===== src/rtl/ann_pkg.sv =====
// rtl/ann_pkg.sv - shared sizes, section lengths and load state encoding for the ANN load path
package ann_pkg;

  localparam int DATA_WIDTH = 11;
  localparam int LEAF_SIZE  = 8;
  localparam int PATCH_SIZE = 5;
  localparam int NUM_LEAVES = 64;
  localparam int NUM_QUERYS = 494;

  // Words per section of the input stream
  localparam int NODE_WORDS  = 2 * (NUM_LEAVES - 1);
  localparam int LEAF_WORDS  = NUM_LEAVES * LEAF_SIZE * (PATCH_SIZE + 1);
  localparam int QUERY_WORDS = NUM_QUERYS * PATCH_SIZE;

  // Last value of each counter level, per section
  localparam int NODE_IDX_LAST  = NODE_WORDS / 2 - 1;
  localparam int LEAF_IDX_LAST  = NUM_LEAVES - 1;
  localparam int QUERY_IDX_LAST = QUERY_WORDS / PATCH_SIZE - 1;
  localparam int PATCH_LAST     = LEAF_SIZE - 1;

  typedef enum logic [1:0] {
    IDLE    = 2'd0,
    NODES   = 2'd1,
    LEAVES  = 2'd2,
    QUERIES = 2'd3
  } load_state_t;

endpackage


===== src/rtl/ann_wrap_counter.sv =====
// rtl/ann_wrap_counter.sv - modulo counter with runtime terminal value, clear and wrap output
module ann_wrap_counter #(
  parameter int WIDTH = 3
) (
  input  logic             i_clk,
  input  logic             i_clr,
  input  logic             i_en,
  input  logic [WIDTH-1:0] i_max,
  output logic [WIDTH-1:0] o_count,
  output logic             o_wrap
);

  logic [WIDTH-1:0] r_count;

  // Wrap is only meaningful on an enabled step so it can drive the next level's enable
  assign o_wrap  = i_en && (r_count == i_max);
  assign o_count = r_count;

  // Clear dominates; on wrap the count returns to zero for the next group
  always_ff @(posedge i_clk) begin
    if (i_clr) begin
      r_count <= '0;
    end else if (i_en) begin
      r_count <= o_wrap ? '0 : r_count + 1'b1;
    end
  end

endmodule


===== src/rtl/ann_load_sequencer.sv =====
// rtl/ann_load_sequencer.sv - input-stream demux to node/leaf/query memories; LOAD_PERF_CNT_EN adds cycle counters
module ann_load_sequencer
  import ann_pkg::*;
(
  input  logic                  io_clk,
  input  logic                  io_rst,
  input  logic                  load_kdtree,
  input  logic                  in_valid,
  input  logic [DATA_WIDTH-1:0] in_data,
  output logic                  in_ready,
  output logic                  node_we,
  output logic [5:0]            node_addr,
  output logic                  node_sel,
  output logic                  leaf_we,
  output logic [5:0]            leaf_addr,
  output logic [2:0]            leaf_patch,
  output logic [2:0]            leaf_word,
  output logic                  query_we,
  output logic [8:0]            query_addr,
  output logic [2:0]            query_word,
  output logic [DATA_WIDTH-1:0] wdata,
  output logic                  load_done,
  output logic [1:0]            state,
  output logic [31:0]           kdtree_cycles,
  output logic [31:0]           query_cycles
);

  load_state_t           r_state;
  logic                  r_node_we, r_node_sel, r_leaf_we, r_query_we, r_load_done;
  logic [5:0]            r_node_addr, r_leaf_addr;
  logic [2:0]            r_leaf_patch, r_leaf_word, r_query_word;
  logic [8:0]            r_query_addr;
  logic [DATA_WIDTH-1:0] r_wdata;

  logic       w_accept, w_clr;
  logic [2:0] w_word, w_word_max, w_patch;
  logic [8:0] w_idx, w_idx_max;
  logic       w_word_wrap, w_patch_wrap, w_idx_wrap;
  logic       w_patch_en, w_idx_en;

  // A beat arriving together with a restart pulse is discarded
  assign w_accept = in_valid && in_ready && !load_kdtree;
  assign w_clr    = io_rst || load_kdtree;

  // Per-section terminal values for the word and index levels
  always_comb begin
    w_word_max = 3'(PATCH_SIZE - 1);
    w_idx_max  = 9'(QUERY_IDX_LAST);
    case (r_state)
      NODES: begin
        w_word_max = 3'd1;
        w_idx_max  = 9'(NODE_IDX_LAST);
      end
      LEAVES: begin
        w_word_max = 3'(PATCH_SIZE);
        w_idx_max  = 9'(LEAF_IDX_LAST);
      end
      default: ;
    endcase
  end

  // Only leaves have a patch level; elsewhere the index advances straight off the word level
  assign w_patch_en = w_word_wrap && (r_state == LEAVES);
  assign w_idx_en   = (r_state == LEAVES) ? w_patch_wrap : w_word_wrap;

  ann_wrap_counter #(.WIDTH(3)) u_word_cnt (
    .i_clk(io_clk), .i_clr(w_clr), .i_en(w_accept), .i_max(w_word_max),
    .o_count(w_word), .o_wrap(w_word_wrap)
  );

  ann_wrap_counter #(.WIDTH(3)) u_patch_cnt (
    .i_clk(io_clk), .i_clr(w_clr), .i_en(w_patch_en), .i_max(3'(PATCH_LAST)),
    .o_count(w_patch), .o_wrap(w_patch_wrap)
  );

  ann_wrap_counter #(.WIDTH(9)) u_idx_cnt (
    .i_clk(io_clk), .i_clr(w_clr), .i_en(w_idx_en), .i_max(w_idx_max),
    .o_count(w_idx), .o_wrap(w_idx_wrap)
  );

  // Section FSM with registered write strobes; the index wrap marks the last word of a section
  always_ff @(posedge io_clk) begin
    if (io_rst) begin
      r_state      <= IDLE;
      r_node_we    <= 1'b0;
      r_node_addr  <= '0;
      r_node_sel   <= 1'b0;
      r_leaf_we    <= 1'b0;
      r_leaf_addr  <= '0;
      r_leaf_patch <= '0;
      r_leaf_word  <= '0;
      r_query_we   <= 1'b0;
      r_query_addr <= '0;
      r_query_word <= '0;
      r_wdata      <= '0;
      r_load_done  <= 1'b0;
    end else begin
      r_node_we   <= 1'b0;
      r_leaf_we   <= 1'b0;
      r_query_we  <= 1'b0;
      r_load_done <= 1'b0;
      if (load_kdtree) begin
        r_state <= NODES;
      end else if (w_accept) begin
        r_wdata <= in_data;
        case (r_state)
          NODES: begin
            r_node_we   <= 1'b1;
            r_node_addr <= w_idx[5:0];
            r_node_sel  <= w_word[0];
            if (w_idx_wrap) r_state <= LEAVES;
          end
          LEAVES: begin
            r_leaf_we    <= 1'b1;
            r_leaf_addr  <= w_idx[5:0];
            r_leaf_patch <= w_patch;
            r_leaf_word  <= w_word;
            if (w_idx_wrap) r_state <= QUERIES;
          end
          QUERIES: begin
            r_query_we   <= 1'b1;
            r_query_addr <= w_idx;
            r_query_word <= w_word;
            r_load_done  <= w_idx_wrap;
            if (w_idx_wrap) r_state <= IDLE;
          end
          default: ;
        endcase
      end
    end
  end

  assign in_ready   = (r_state != IDLE);
  assign state      = r_state;
  assign node_we    = r_node_we;
  assign node_addr  = r_node_addr;
  assign node_sel   = r_node_sel;
  assign leaf_we    = r_leaf_we;
  assign leaf_addr  = r_leaf_addr;
  assign leaf_patch = r_leaf_patch;
  assign leaf_word  = r_leaf_word;
  assign query_we   = r_query_we;
  assign query_addr = r_query_addr;
  assign query_word = r_query_word;
  assign wdata      = r_wdata;
  assign load_done  = r_load_done;

`ifdef LOAD_PERF_CNT_EN
  logic [31:0] r_kdtree_cycles, r_query_cycles;

  // The start-pulse cycle counts as the first tree-load cycle; both counters freeze in IDLE
  always_ff @(posedge io_clk) begin
    if (io_rst) begin
      r_kdtree_cycles <= '0;
      r_query_cycles  <= '0;
    end else if (load_kdtree) begin
      r_kdtree_cycles <= 32'd1;
      r_query_cycles  <= '0;
    end else begin
      if (r_state == NODES || r_state == LEAVES) r_kdtree_cycles <= r_kdtree_cycles + 32'd1;
      if (r_state == QUERIES) r_query_cycles <= r_query_cycles + 32'd1;
    end
  end

  assign kdtree_cycles = r_kdtree_cycles;
  assign query_cycles  = r_query_cycles;
`else
  assign kdtree_cycles = 32'd0;
  assign query_cycles  = 32'd0;
`endif

endmodule


===== config.mk =====
export PLATFORM = ihp-sg13g2
export DESIGN_NAME = ann_load_sequencer
export DESIGN_NICKNAME = d
export VERILOG_FILES = /design/src/rtl/ann_pkg.sv /design/src/rtl/ann_wrap_counter.sv /design/src/rtl/ann_load_sequencer.sv
export SDC_FILE = /design/constraint.sdc
export NUM_CORES = 1
export LEC_CHECK = 0
export ABC_AREA = 1
export BUFFER_PORTS_ARGS = -buffer_cell sg13g2_buf_2
export CELL_PAD_IN_SITES_DETAIL_PLACEMENT = 1
export CELL_PAD_IN_SITES_GLOBAL_PLACEMENT = 1
export CORE_MARGIN = 24
export CORE_UTILIZATION = 35
export CTS_CLUSTER_DIAMETER = 100
export DETAILED_ROUTE_END_ITERATION = 10
export GPL_TIMING_DRIVEN = 0
export PLACE_DENSITY = 0.85
export SLEW_MARGIN = 20
export SYNTH_ARGS = -nofsm -noshare
export SYNTH_HDL_FRONTEND = slang
export SYNTH_HIERARCHICAL = 1
export SYNTH_SLANG_ARGS = --single-unit

===== constraint.sdc =====
create_clock -name io_clk -period 2.4 [get_ports io_clk]
set_input_delay 0.24 -clock io_clk [delete_from_list [all_inputs] [get_ports io_clk]]
set_output_delay 0.24 -clock io_clk [all_outputs]
set_load 0.005 [all_outputs]

# --- Word level (Yosys, flattened, before mapping) ---
# Index checks and enable logic that the tools add are counted.
classes:
  n_addsub: 3
  n_eq_ne: 12
  n_mux: 15
  n_bitwise: 3
  n_reduce_logical: 21
ops:
  columns: ["op", "count"]
  rows:
  - ["case mux 9 bit (2 select lines)", 1]
  - ["AND reduction 5 bit", 2]
  - ["adder 9 x 1 -> 9 bit (second input constant)", 1]
  - ["== test 9 bit", 1]
  - ["two-way mux 9 bit", 1]
  - ["inequality test 3 x 2 -> 1 bit (second input constant)", 3]
  - ["AND reduction 3 bit", 3]
  - ["adder 3 x 1 -> 3 bit (second input constant)", 2]
  - ["logical AND 1 bit", 6]
  - ["two-way mux 1 bit", 6]
  - ["two-way mux 2 bit", 3]
  - ["two-way mux 3 bit", 2]
  - ["inequality test 2 x 1 -> 1 bit (second input constant)", 3]
  - ["case mux 2 bit (3 select lines)", 1]
  - ["case mux 3 bit (2 select lines)", 1]
  - ["== test 2 bit (second input constant)", 2]
  - ["nonzero test 2 bit", 2]
  - ["nonzero test 4 bit", 1]
  - ["OR reduction 4 bit", 1]
  - ["== test 3 bit", 1]
  - ["== test 3 bit (second input constant)", 1]
  - ["NOT 1 bit", 3]
  - ["nonzero test 3 bit", 1]
  - ["OR reduction 3 bit", 1]
  - ["5 further kinds", 5]
word_totals:
  regBits: 63
  elab_cells: 71

# --- Longest topological paths before layout ---
# Gate-level depths: netlist of the first run.
depth:
  depth_word: 12
  ltp_mapped: 24

# --- Hierarchy ---
# Netlist of the first run, hierarchy kept.
by_module_without_submodules:
  columns: ["mod", "instances", "cells_per_inst", "area_each_um2"]
  rows:
  - ["ann_load_sequencer", 1, 289, 4296.5]
  - ["ann_wrap_counter at u_idx_cnt", 1, 87, 1144.9]
  - ["ann_wrap_counter at u_patch_cnt ...", 2, 27, 366.5]

# --- Least setup slack after synthesis of the first run ---
# Ideal clock, no wire load.
synth_timing:
  path_type: "flip-flop to flip-flop"
  start: "register r_state[0] (netlist: state[0])"
  end: "register r_state[0] (netlist: state[0])"
  setup_ns: 0.127
  t_arrival_ns: 2.116
  required_time_ns: 2.273
  path_slack_ns: 0.157
  path_stages_with_launch: 23
  synth_period_minus_slack_ns: 2.243
  path_cell_list: "dfrbpq_1 -> inv_1 -> nor2_2 -> nor2_1 -> inv_1 -> nand2_2 -> nand3_1 -> nor2_2 -> inv_1 -> nor2_1 -> inv_1 -> a21oi_1 -> nand2_1 -> nor2_2 -> nand2_1 -> o21ai_1 -> inv_1 -> a21oi_1 -> nand2_1 -> nor3_1 -> nor2b_1 -> nand3_1 -> a21oi_1"
synth_between:
  word_cells_on_any_way: 24
  classes_between: "8 x eq/ne; 6 x mux; 10 x reduce/logical"
synth_lines:
  columns: ["item", "line_no", "source"]
  rows:
  - ["from (decl)", "ann_load_sequencer.sv:28", "load_state_t r_state;"]
  - ["from (signal assigned)", "ann_load_sequencer.sv:84", "r_state <= IDLE;"]
  - ["from (signal assigned)", "ann_load_sequencer.sv:103", "r_state <= NODES;"]
  - ["from (signal assigned)", "ann_load_sequencer.sv:111", "if (w_idx_wrap) r_state <= LEAVES;"]
  - ["== test 2 bit or == test 2 x 1 -> 1 bit (tied branches)", "ann_load_sequencer.sv:49", "case (r_state)"]
  - ["case mux 9 bit (2 select lines) (*)", "ann_load_sequencer.sv:49", null]
  - ["net w_idx_max[6]", "ann_load_sequencer.sv:37", "logic [8:0] w_idx, w_idx_max;"]
  - ["== test 9 bit (*)", "ann_wrap_counter.sv:16", "assign o_wrap = i_en && (r_count == i_max);"]
  - ["logical AND 1 bit (*)", "ann_wrap_counter.sv:16", null]
  - ["net w_idx_wrap", "ann_load_sequencer.sv:38", "logic w_word_wrap, w_patch_wrap, w_idx_wrap;"]
  - ["inequality test 3 x 2 -> 1 bit (no line)", null, null]
  - ["AND reduction 5 bit (no line) (*)", null, null]
# Mark *: on every way through the listed nets, which the timed path passes. The rest lies on a longest branch. The select of a mux whose other input is x is not followed.
# A chain may end at the register's enable or synchronous reset.

# --- Worst setup path in the final report of the first run ---
layout_timing:
  start: "register r_state[0] (netlist: state[0])"
  end: "register r_state[1] (netlist: state[1])"
layout_between:
  word_cells_on_any_way: 21
  classes_between: "8 x eq/ne; 4 x mux; 9 x reduce/logical"
layout_lines:
  columns: ["item", "line_no"]
  rows:
  - ["== test 2 bit or == test 2 x 1 -> 1 bit (tied branches)", "ann_load_sequencer.sv:49"]
  - ["case mux 9 bit (2 select lines) (*)", "ann_load_sequencer.sv:49"]
  - ["net w_idx_max[0]", "ann_load_sequencer.sv:37"]
  - ["== test 9 bit (*)", "ann_wrap_counter.sv:16"]
  - ["logical AND 1 bit (*)", "ann_wrap_counter.sv:16"]
  - ["net w_idx_wrap", "ann_load_sequencer.sv:38"]
  - ["inequality test 2 x 1 -> 1 bit (no line)", null]
  - ["AND reduction 5 bit (no line) (*)", null]
# Mark *: on every way through the listed nets, which the timed path passes. The rest lies on a longest branch.

==> results of run 1 <==
[final cells by class]
type | count | share of cell area (%)
Clock buffer | 17 | 4.65
Multi-Input combinational cell | 231 | 25.9
Buffer | 78 | 7.29
Inverter | 53 | 3.66
Sequential cell | 63 | 36.6
Clock inverter | 1 | 0.0645
Tie cell | 139 | 12.0
Timing Repair Buffer | 95 | 9.81
[timing repair]
| item | in CTS | in global routing |
|---|---|---|
| pin swaps | 3 | 10 |
| cloned | 0 | 0 |
| resized for setup | 7 | 13 |
| setup buffers | 4 | 11 |
| setup endpoints to repair | 12 | 11 |
[flip-flops by register name (all words and copies together) (netlist names), 6 cells and up]
register	flops
leaf_addr	6
node_addr	6
query_addr	9
u_idx_cnt/o_count	9
wdata	11
[cell families (layout without fill, tap and decap cells)]
logic type | Yosys count | after routing | share of synthesized area (%)
compound gates | 65 | 65 | 9.55
other cells | 5 | 139 | 0.588
xor+xnor | 20 | 20 | 4.70
buf+inv | 131 | 244 | 14.6
simple gates | 146 | 146 | 20.6
flops | 63 | 63 | 50.0
[final timing paths]
| path | to | slack [ns] | cells after the start |
|---|---|---|---|
| hold / removal | wdata[2] | 0.07 | 3 |
| hold reg to reg | node_addr[2] | 0.29 | 2 |
| setup reg to reg | state[1] | 0.20 | 26 |
| setup / recovery | state[1] | 0.20 | 26 |
[routing by layer]
| metal | up-vias | track usage (%) |
|---|---|---|
| Metal2 | 1385 | 18.4 |
| Metal1 | 1710 | - |
| Metal5 | - | 0 |
| Metal3 | 48 | 9.38 |
| Metal4 | 0 | 0 |
[synthesized netlist by cell type (2+ instances only)]
| master | instances |
|---|---|
| a21oi_1 | 39 |
| buf_1 | 70 |
| buf_2 | 6 |
| dfrbpq_1 | 63 |
| inv_1 | 50 |
| inv_4 | 2 |
| nand2_1 | 24 |
| nand2_2 | 7 |
| nand2b_1 | 5 |
| nand3_1 | 9 |
| nor2_1 | 33 |
| nor2_2 | 9 |
| nor2b_1 | 6 |
| nor3_1 | 48 |
| nor3_2 | 2 |
| o21ai_1 | 26 |
| tiehi | 4 |
| xnor2_1 | 15 |
| xor2_1 | 5 |
[worst max-delay path, delay by kind of cell (launching register included)]
kind | cells | cell delay [ns]
and+or+nand+nor | 12 | 0.95
buffers and inverters | 9 | 0.61
DFF | 1 | 0.19
AOI/OAI and AO/OA | 5 | 0.33
[report_power, final]
group / total [mW] / internal [mW] / switching [mW]
sequential: 1.44 / 1.44 / 0.00495
combinational: 0.147 / 0.0540 / 0.0927
clock: 0.794 / 0.502 / 0.291
[per-stage QoR]
step	cell area [µm²]	worst slack, ns	utilization, %	power (mW)
2_1_floorplan	7150	0.157	-	1.54
3_3_place_gp	7710	-0.367	45.3	1.57
3_5_place_dp	7850	-0.383	46.1	1.58
4_1_cts	8290	0.0000753	48.7	2.38
5_1_grt	8430	-0.0459	49.5	2.47
6_report	8430	0.205	49.5	2.38
==> impl_metrics.tcl, run 1 <==
set metrics [dict create \
    synth_top_area_share_pct 50.0 \
    cts_sinks 63 \
    seqCellArea_um2 3090 \
    fin_hold_ws_ns 0.0745 \
    gp_congestion 0.546 \
    cts_hold_buffers 0 \
    cts_max_level 4 \
    netlist_area_um2 6170 \
    final_nets 693 \
    dp.cells 645 \
    yosysSeqAreaShare_pct 50.0 \
    route.detailed.drc 0 \
    dp.final_hpwl_um 13300 \
    grt_overflow 0 \
    ys_ff_latch 63 \
    slowest_stage "dfrbpq_2" \
    wl_per_cell_um 23.8 \
    synth_ff_type "dfrbpq_1" \
    synth.avg_cell_area_um2 14.4 \
    insertion_delay_ns 0.33 \
    syn_inst 430 \
    cts_buffers 17 \
    min_path_type "input pin to flop" \
    crit_path_start_kind "flop" \
    post-route-period-util_pct 91.5 \
    final_common_cell "buf_1" \
    timing.slew.headroom_pct 89.0 \
    finalSetupViolCount 0 \
    die_y_um 181 \
    rr_startpoint "state[0]" \
    skew_ns 0.00381 \
    synth_area_leaders "dfrbpq_1 50%, buf_1 8.2%, nor3_1 7.1%" \
    cp_slowest_stage_delay_ns 0.19 \
    layout_common_cells "100 x buf_1, 74 x tiehi, 68 x buf_2, 65 x tielo, 61 x dfrbpq_1" \
    first_iter_violations 118 \
    drv_slew 0 \
    wl_metal2_um 9630 \
    highest_layer "Metal4" \
    period_needed_ns 2.20 \
    root_buffer "buf_4" \
    vias 3143 \
    clock.fmax_mhz 456 \
    drive_gt1_share_pct 18.5 \
    firstDrtPassIters 5 \
    n_fill_cell 1302 \
    clkTransAtPathRegs_ns 0.03 \
    final.setup.tns_ns 0 \
    io_buffer_count 62 \
    p_leak_nw 495 \
    cts_buffer_depth 2 \
    multi_input_area_um2 2190 \
    die_w_um 181 \
    antenna_found_initial 0 \
    p_per_area_nw_per_um2 282 \
    critPathArrivalTime_ns 2.40 \
    metal4_length_um 288 \
    startpoint "state[0]" \
    detail-route-antenna-nets 0 \
    taps 0 \
    worst_ep_required_time_ns 2.61 \
    drv_fanout 1 \
    cp-end-kind "flop" \
    track_usage_pct 6.68 \
    die-area_um2 32700 \
    hold_viol_final 0 \
    cts_tree "built" \
    grt_start_max_net_pins 17 \
    drv_cap 0 \
    tightest_slew_ns 0.276 \
    grt_pass1_vias 3300 \
    syn2layout_area_growth_pct 36.6 \
    min_from "in_data[2]" \
    ir_drop_mv 2.78 \
    grt_pass1_wl_um 24400 \
    routed_wl_um 16100 \
    core_um2 17000 \
    final_cells 677 \
    ys_warn_count 6 \
    synth_cell_type_count 26 \
    critical_path.max_fanout 8 \
    start_util_pct 36.3 \
    outcome "complete, but fails checks" \
    failed_checks "fanout limit" \
    yosysTopAreaCell "dfrbpq_1" \
    antenna_cells 0 \
    wl_metal3_um 6220 \
    io_pins 128 \
    row_count 34 \
    viasPerCell 4.64 \
    criticalPathCategory "flop to flop" \
]
No activity file was read; power rests on OpenSTA's default activity.
==> inputs of run 2 (changes only) <==
==> constraint.sdc (replaced) <==
create_clock -name io_clk -period 2.4 [get_ports io_clk]
set_input_delay 0.24 -clock io_clk [delete_from_list [all_inputs] [get_ports io_clk]]
set_output_delay 0.24 -clock io_clk [all_outputs]
set_load 0.1 [all_outputs]
==> run 2 against run 1 <==
The flow still finishes with violations (fanout limit). Sequential power about the same. Clock skew grew 0.0019 ns. Die area stayed put. Cell count grew 3.7%. Global-route usage increased by 0.22 points. Clock-buffer cell count increased by 14. Flip-flop and latch count did not move. Sequential share of layout area decreased by 0.85 points. Wire length increased by 5.1%. Critical path depth shrank 1. Critical path type unchanged. Critical endpoint is now u_idx_cnt/o_count[8].
==> impl_metrics.tcl, run 2 (same netlist as run 1, synthesis figures left out) <==
set metrics [dict create \
    outcome "complete, but fails checks" \
    failed_checks "fanout limit" \
    switching_share_pct 24.1 \
    firstDrtPassIters 4 \
    power_switching_mw 0.656 \
    die-area_um2 32700 \
    grt_overflow 0 \
    timing.slew.headroom_pct 88.8 \
    wl_per_cell_um 24.2 \
    largest_reg_flops 11 \
    crit_path_start_kind "flop" \
    pwr-share-seq_pct 53.0 \
    drv_fanout 1 \
    track_usage_pct 6.90 \
    cp-end-kind "flop" \
    row_count 34 \
    p_per_area_nw_per_um2 315 \
    start_util_pct 36.3 \
    whs_path_depth 3 \
    cts_max_level 4 \
    core_um2 17000 \
    critical_path.max_fanout 8 \
    viasPerCell 4.71 \
    cts_hold_buffers 0 \
    route.detailed.drc 0 \
    cts_tree "built" \
    p_int_mw 2.06 \
    drv_cap 0 \
    hold_viol_final 0 \
    rr_startpoint "state[0]" \
    die_w_um 181 \
    syn2layout_area_growth_pct 39.8 \
    die_y_um 181 \
    n_fill_cell 1312 \
    drv_slew 0 \
    criticalPathCategory "flop to flop" \
    p_leak_nw 475 \
    final_nets 704 \
    root_buffer "buf_4" \
    multi_input_area_um2 2190 \
    worst_ep_required_time_ns 2.62 \
    r2r_slack_ns 0.12 \
    final.setup.tns_ns 0 \
    antenna_found_initial 0 \
    grt_pass1_vias 3432 \
    dp.final_hpwl_um 13100 \
    critPathArrivalTime_ns 2.50 \
    post-route-period-util_pct 95.0 \
    clock.fmax_mhz 439 \
    post_dp_cell_area_um2 7850 \
    pwr-share-clk_pct 33.1 \
    antenna_cells 0 \
    vias 3303 \
    power_mw 2.72 \
    layout_common_cells "124 x buf_1, 74 x tiehi, 68 x buf_2, 65 x tielo, 61 x dfrbpq_1" \
    rr_worst_depth 25 \
    final_common_cell "buf_1" \
    skew_ns 0.00572 \
    period_needed_ns 2.28 \
    cts_buffer_depth 2 \
    min_path_type "input pin to flop" \
    tightest_slew_ns 0.281 \
    min_from "in_data[1]" \
    cts_sinks 63 \
    fin_hold_ws_ns 0.0673 \
    io_buffer_count 62 \
    grt_pass1_wl_um 25100 \
    finish.utilization_pct 50.7 \
    routed_wl_um 17000 \
    grt_start_max_net_pins 17 \
    insertion_delay_ns 0.34 \
    gp_congestion 0.547 \
    first_iter_violations 188 \
    drive_gt1_share_pct 17.8 \
    pwr-share-comb_pct 13.9 \
    io_pins 128 \
    finalSetupViolCount 0 \
    taps 0 \
    detail-route-antenna-nets 0 \
    cts_buffers 17 \
    seqCellArea_um2 3090 \
    stdcell_area_um2 8630 \
    min_to "wdata[1]" \
    ir_drop_mv 2.79 \
    clkTransAtPathRegs_ns 0.03 \
    r2r-end "u_idx_cnt/o_count[8]" \
]
-- run 2: cell count changes in the layout (fill, tap and decap cells not counted) --
cell,previous run,this run
buf_1,100,124
buf_8,19,20
inv_1,47,48
inv_2,5,3
inv_4,2,3
-- run 2: layer usage --
metal   up-vias  share of wire, %  wire length [µm]  global-route usage (%)
Metal1     1757                 -                 -                       -
Metal2     1480                59             10000                    18.8
Metal3       64                38              6490                    9.85
Metal4        2               2.5               419                  0.0271
Metal5        -              0.11                19                       0
-- run 2: metrics by stage --
stage,setup WS (ns),cells
6_report,0.120,702
5_1_grt,-0.0650,702
4_1_cts,0.00183,685
3_5_place_dp,-0.402,645
3_3_place_gp,-0.217,626
2_1_floorplan,0.0616,564
-- run 2: worst max-delay path by stage --
stage | from | endpoint | cells past startpoint
2_1_floorplan | state[0] | state[0] | 23
3_3_place_gp | load_kdtree | state[0] | 25
3_5_place_dp | load_kdtree | state[0] | 25
4_1_cts | state[0] | state[0] | 23
5_1_grt | state[1] | u_idx_cnt/o_count[0] | 24
6_report | state[0] | u_idx_cnt/o_count[8] | 25
-- run 2: final cells by class --
| type | instances | area share, % |
|---|---|---|
| clock inverter | 1 | 0.0631 |
| inverter | 53 | 3.59 |
| multi-input combinational | 231 | 25.3 |
| tie | 139 | 11.7 |
| clock buffer | 31 | 5.72 |
| buffer | 78 | 7.12 |
| sequential | 63 | 35.8 |
| timing repair buffer | 106 | 10.7 |
-- run 2: power by group through the flow --
stage	sequential, mW	combinational, mW	clock [mW]
3_5_place_dp	1.46	0.353	0
3_3_place_gp	1.45	0.344	0
2_1_floorplan	1.49	0.273	0
4_1_cts	1.44	0.357	0.916
6_report	1.44	0.378	0.899
5_1_grt	1.44	0.399	0.968
-- run 2: critical path, stage by stage (launching register included) --
cell and delay (ns):
dfrbpq_2 0.20, inv_1 0.06, nor2_2 0.06, buf_8 0.08
inv_1 0.06, buf_8 0.10, inv_1 0.03, a21oi_1 0.09
nand2_2 0.08, nor2_2 0.09, inv_2 0.05, nor2_2 0.09
inv_2 0.06, a21oi_2 0.07, nand2_2 0.06, nor2_2 0.09
nand2_1 0.07, o21ai_1 0.10, buf_1 0.14, nand2_2 0.08
nor2_2 0.13, nand3_1 0.10, buf_4 0.10, nor2_2 0.05
xnor2_1 0.09, nor2_1 0.05
-- run 2: repair_timing --
action / CTS / global route
endpoints found under the hold margin: 0 / 0
endpoints found under the setup margin: 12 / 12
setup buffers: 9 / 17
cloned: 0 / 0
pin swaps: 1 / 10
resized for setup: 8 / 11
==> inputs of run 3 (changes only) <==
--- a/config.mk
+++ b/config.mk
@@ -10,4 +10,5 @@
 export CELL_PAD_IN_SITES_DETAIL_PLACEMENT = 1
 export CELL_PAD_IN_SITES_GLOBAL_PLACEMENT = 1
+export CORE_ASPECT_RATIO = 1.5
 export CORE_MARGIN = 24
 export CORE_UTILIZATION = 35
==> constraint.sdc (replaced) <==
create_clock -name io_clk -period 2.4 [get_ports io_clk]
set_input_delay 0.24 -clock io_clk [delete_from_list [all_inputs] [get_ports io_clk]]
set_output_delay 0.24 -clock io_clk [all_outputs]
set_load 0.05 [all_outputs]
==> run 3 against run 2 <==
The flow finishes with violations (fanout limit, setup timing). Flip-flop and latch count did not move. Clock skew shrank 0.0010 ns. Clock-buffer cell count shrank 14. First-iteration DRC count rose by 41%. Total power grew 17%. Wire length rose by 38%. Sequential share of layout area shrank 2.9 points. Final area grew 8.8%. Hold slack better by 0.044 ns. Register-to-register slack worse by 0.28 ns. Sequential power barely moved. Highest routed layer unchanged.
==> impl_metrics.tcl, run 3 (same netlist as run 1, synthesis figures left out) <==
set metrics [dict create \
    outcome "complete, but fails checks" \
    failed_checks "fanout limit, setup timing" \
    root_buffer "buf_8" \
    vias 4053 \
    cts_max_level 4 \
    cts_hold_buffers 0 \
    multi_input_area_um2 2250 \
    slowest_stage "dfrbpq_2" \
    p_leak_nw 450 \
    final.setup.tns_ns -0.720 \
    grt_overflow 0 \
    firstDrtPassIters 4 \
    die_w_um 156 \
    grt_start_max_net_pins 17 \
    switching_share_pct 20.9 \
    post-route-period-util_pct 107 \
    cp_slowest_stage_delay_ns 0.22 \
    insertion_delay_ns 0.30 \
    final_nets 760 \
    hold_viol_final 0 \
    p_int_mw 2.51 \
    critical_path.max_fanout 5 \
    power_switching_mw 0.664 \
    worst_ep_required_time_ns 2.58 \
    dp.final_hpwl_um 13400 \
    first_iter_violations 265 \
    detail-route-antenna-nets 0 \
    criticalPathCategory "flop to flop" \
    layout_common_cells "160 x buf_1, 74 x tiehi, 73 x buf_2, 65 x tielo, 61 x dfrbpq_1" \
    cp-end-kind "flop" \
    dp_worst_setup_slack_ns -0.635 \
    drv_cap 0 \
    die_y_um 211 \
    cts_buffers 17 \
    r2r_slack_ns -0.16 \
    crit_path_start_kind "flop" \
    clock.fmax_mhz 391 \
    grt_pass1_vias 3891 \
    min_path_type "input pin to flop" \
    finalSetupViolCount 10 \
    skew_ns 0.00472 \
    grt_pass1_wl_um 31400 \
    ir_drop_mv 6.58 \
    die-area_um2 33000 \
    cts_buffer_depth 2 \
    viasPerCell 5.45 \
    antenna_found_initial 0 \
    cts_tree "built" \
    row_count 42 \
    pwr-share-clk_pct 44.8 \
    routed_wl_um 23400 \
    clkTransAtPathRegs_ns 0.03 \
    period_needed_ns 2.56 \
    critPathArrivalTime_ns 2.74 \
    syn2layout_area_growth_pct 52.1 \
    io_buffer_count 62 \
    tightest_slew_ns 0.303 \
    io_pins 128 \
    p_per_area_nw_per_um2 338 \
    dp.cells 645 \
    wl_per_cell_um 31.5 \
    rsz0062_at_grt "true" \
    n_fill_cell 1252 \
    track_usage_pct 9.14 \
    start_util_pct 36.0 \
    drv_slew 0 \
    final_common_cell "buf_1" \
    drv_fanout 1 \
    final_cells 744 \
    cts_sinks 63 \
    seqCellArea_um2 3090 \
    pwr-share-comb_pct 9.8 \
    taps 0 \
    power_mw 3.18 \
    largest_reg_flops 11 \
    core_um2 17100 \
    gp_congestion 0.587 \
    antenna_cells 0 \
    drive_gt1_share_pct 19.8 \
    crit_top_cell "nand2_2" \
    pwr-share-seq_pct 45.4 \
    fin_ws_ns -0.159 \
    route.detailed.drc 0 \
    timing.slew.headroom_pct 87.9 \
]
[run 3: cell types whose count changed in the layout (fill, tap and decap cells not counted), sizes merged]
cell / change
buf: +42
[run 3: power by group through the flow]
stage / clock [mW] / combinational (mW) / sequential [mW]
2_1_floorplan: 0 / 0.175 / 1.47
3_3_place_gp: 0 / 0.225 / 1.45
3_5_place_dp: 0 / 0.235 / 1.45
4_1_cts: 1.40 / 0.265 / 1.44
5_1_grt: 1.48 / 0.335 / 1.44
6_report: 1.42 / 0.312 / 1.44
[run 3: through the flow]
| stage | hold WS [ns] | utilization (%) | instance area (µm²) |
|---|---|---|---|
| floorplan | 0.285 | - | 7150 |
| global placement | 0.276 | 45.0 | 7710 |
| detailed placement | 0.279 | 45.8 | 7850 |
| CTS | 0.0954 | 53.2 | 9120 |
| global route | 0.0798 | 54.8 | 9390 |
| finish | 0.111 | 54.8 | 9390 |
[run 3: worst paths after layout]
check / start / end / depth (start not counted)
setup / recovery: state[0] / state[1] / 29
hold / removal: in_data[10] / wdata[10] / 3
setup reg to reg: state[0] / state[1] / 29
hold reg to reg: leaf_word[2] / leaf_word[2] / 2
[run 3: metal layers]
| metal | GRT usage, % | vias up | wire length [µm] |
|---|---|---|---|
| Metal5 | 0 | - | 51 |
| Metal1 | - | 1854 | - |
| Metal3 | 11.2 | 249 | 8550 |
| Metal4 | 1.16 | 8 | 2310 |
| Metal2 | 25.8 | 1942 | 12500 |
[run 3: final cells by class]
class | instances | share of cell area, %
sequential | 63 | 32.9
tie | 139 | 10.7
buffer | 77 | 6.30
clock inverter | 1 | 0.0580
clock buffer | 17 | 7.98
inverter | 53 | 3.52
timing repair buffer | 163 | 14.6
multi-input combinational | 231 | 23.9
[run 3: repair_timing]
action                                  in CTS  in global routing
gates resized for setup                     17                 31
endpoints found under the setup margin      12                 14
hold endpoints to repair                     0                  0
setup buffers                               61                 41
pin swaps                                    8                 17
cloned                                       0                  0
[run 3: critical path, delay by kind of cell, from the launching register on]
kind / cells / cell delay, ns
AND/OR/NAND/NOR: 14 / 1.11
buffers and inverters: 11 / 0.80
AO/OA/AOI/OAI: 4 / 0.28
flip-flops: 1 / 0.22
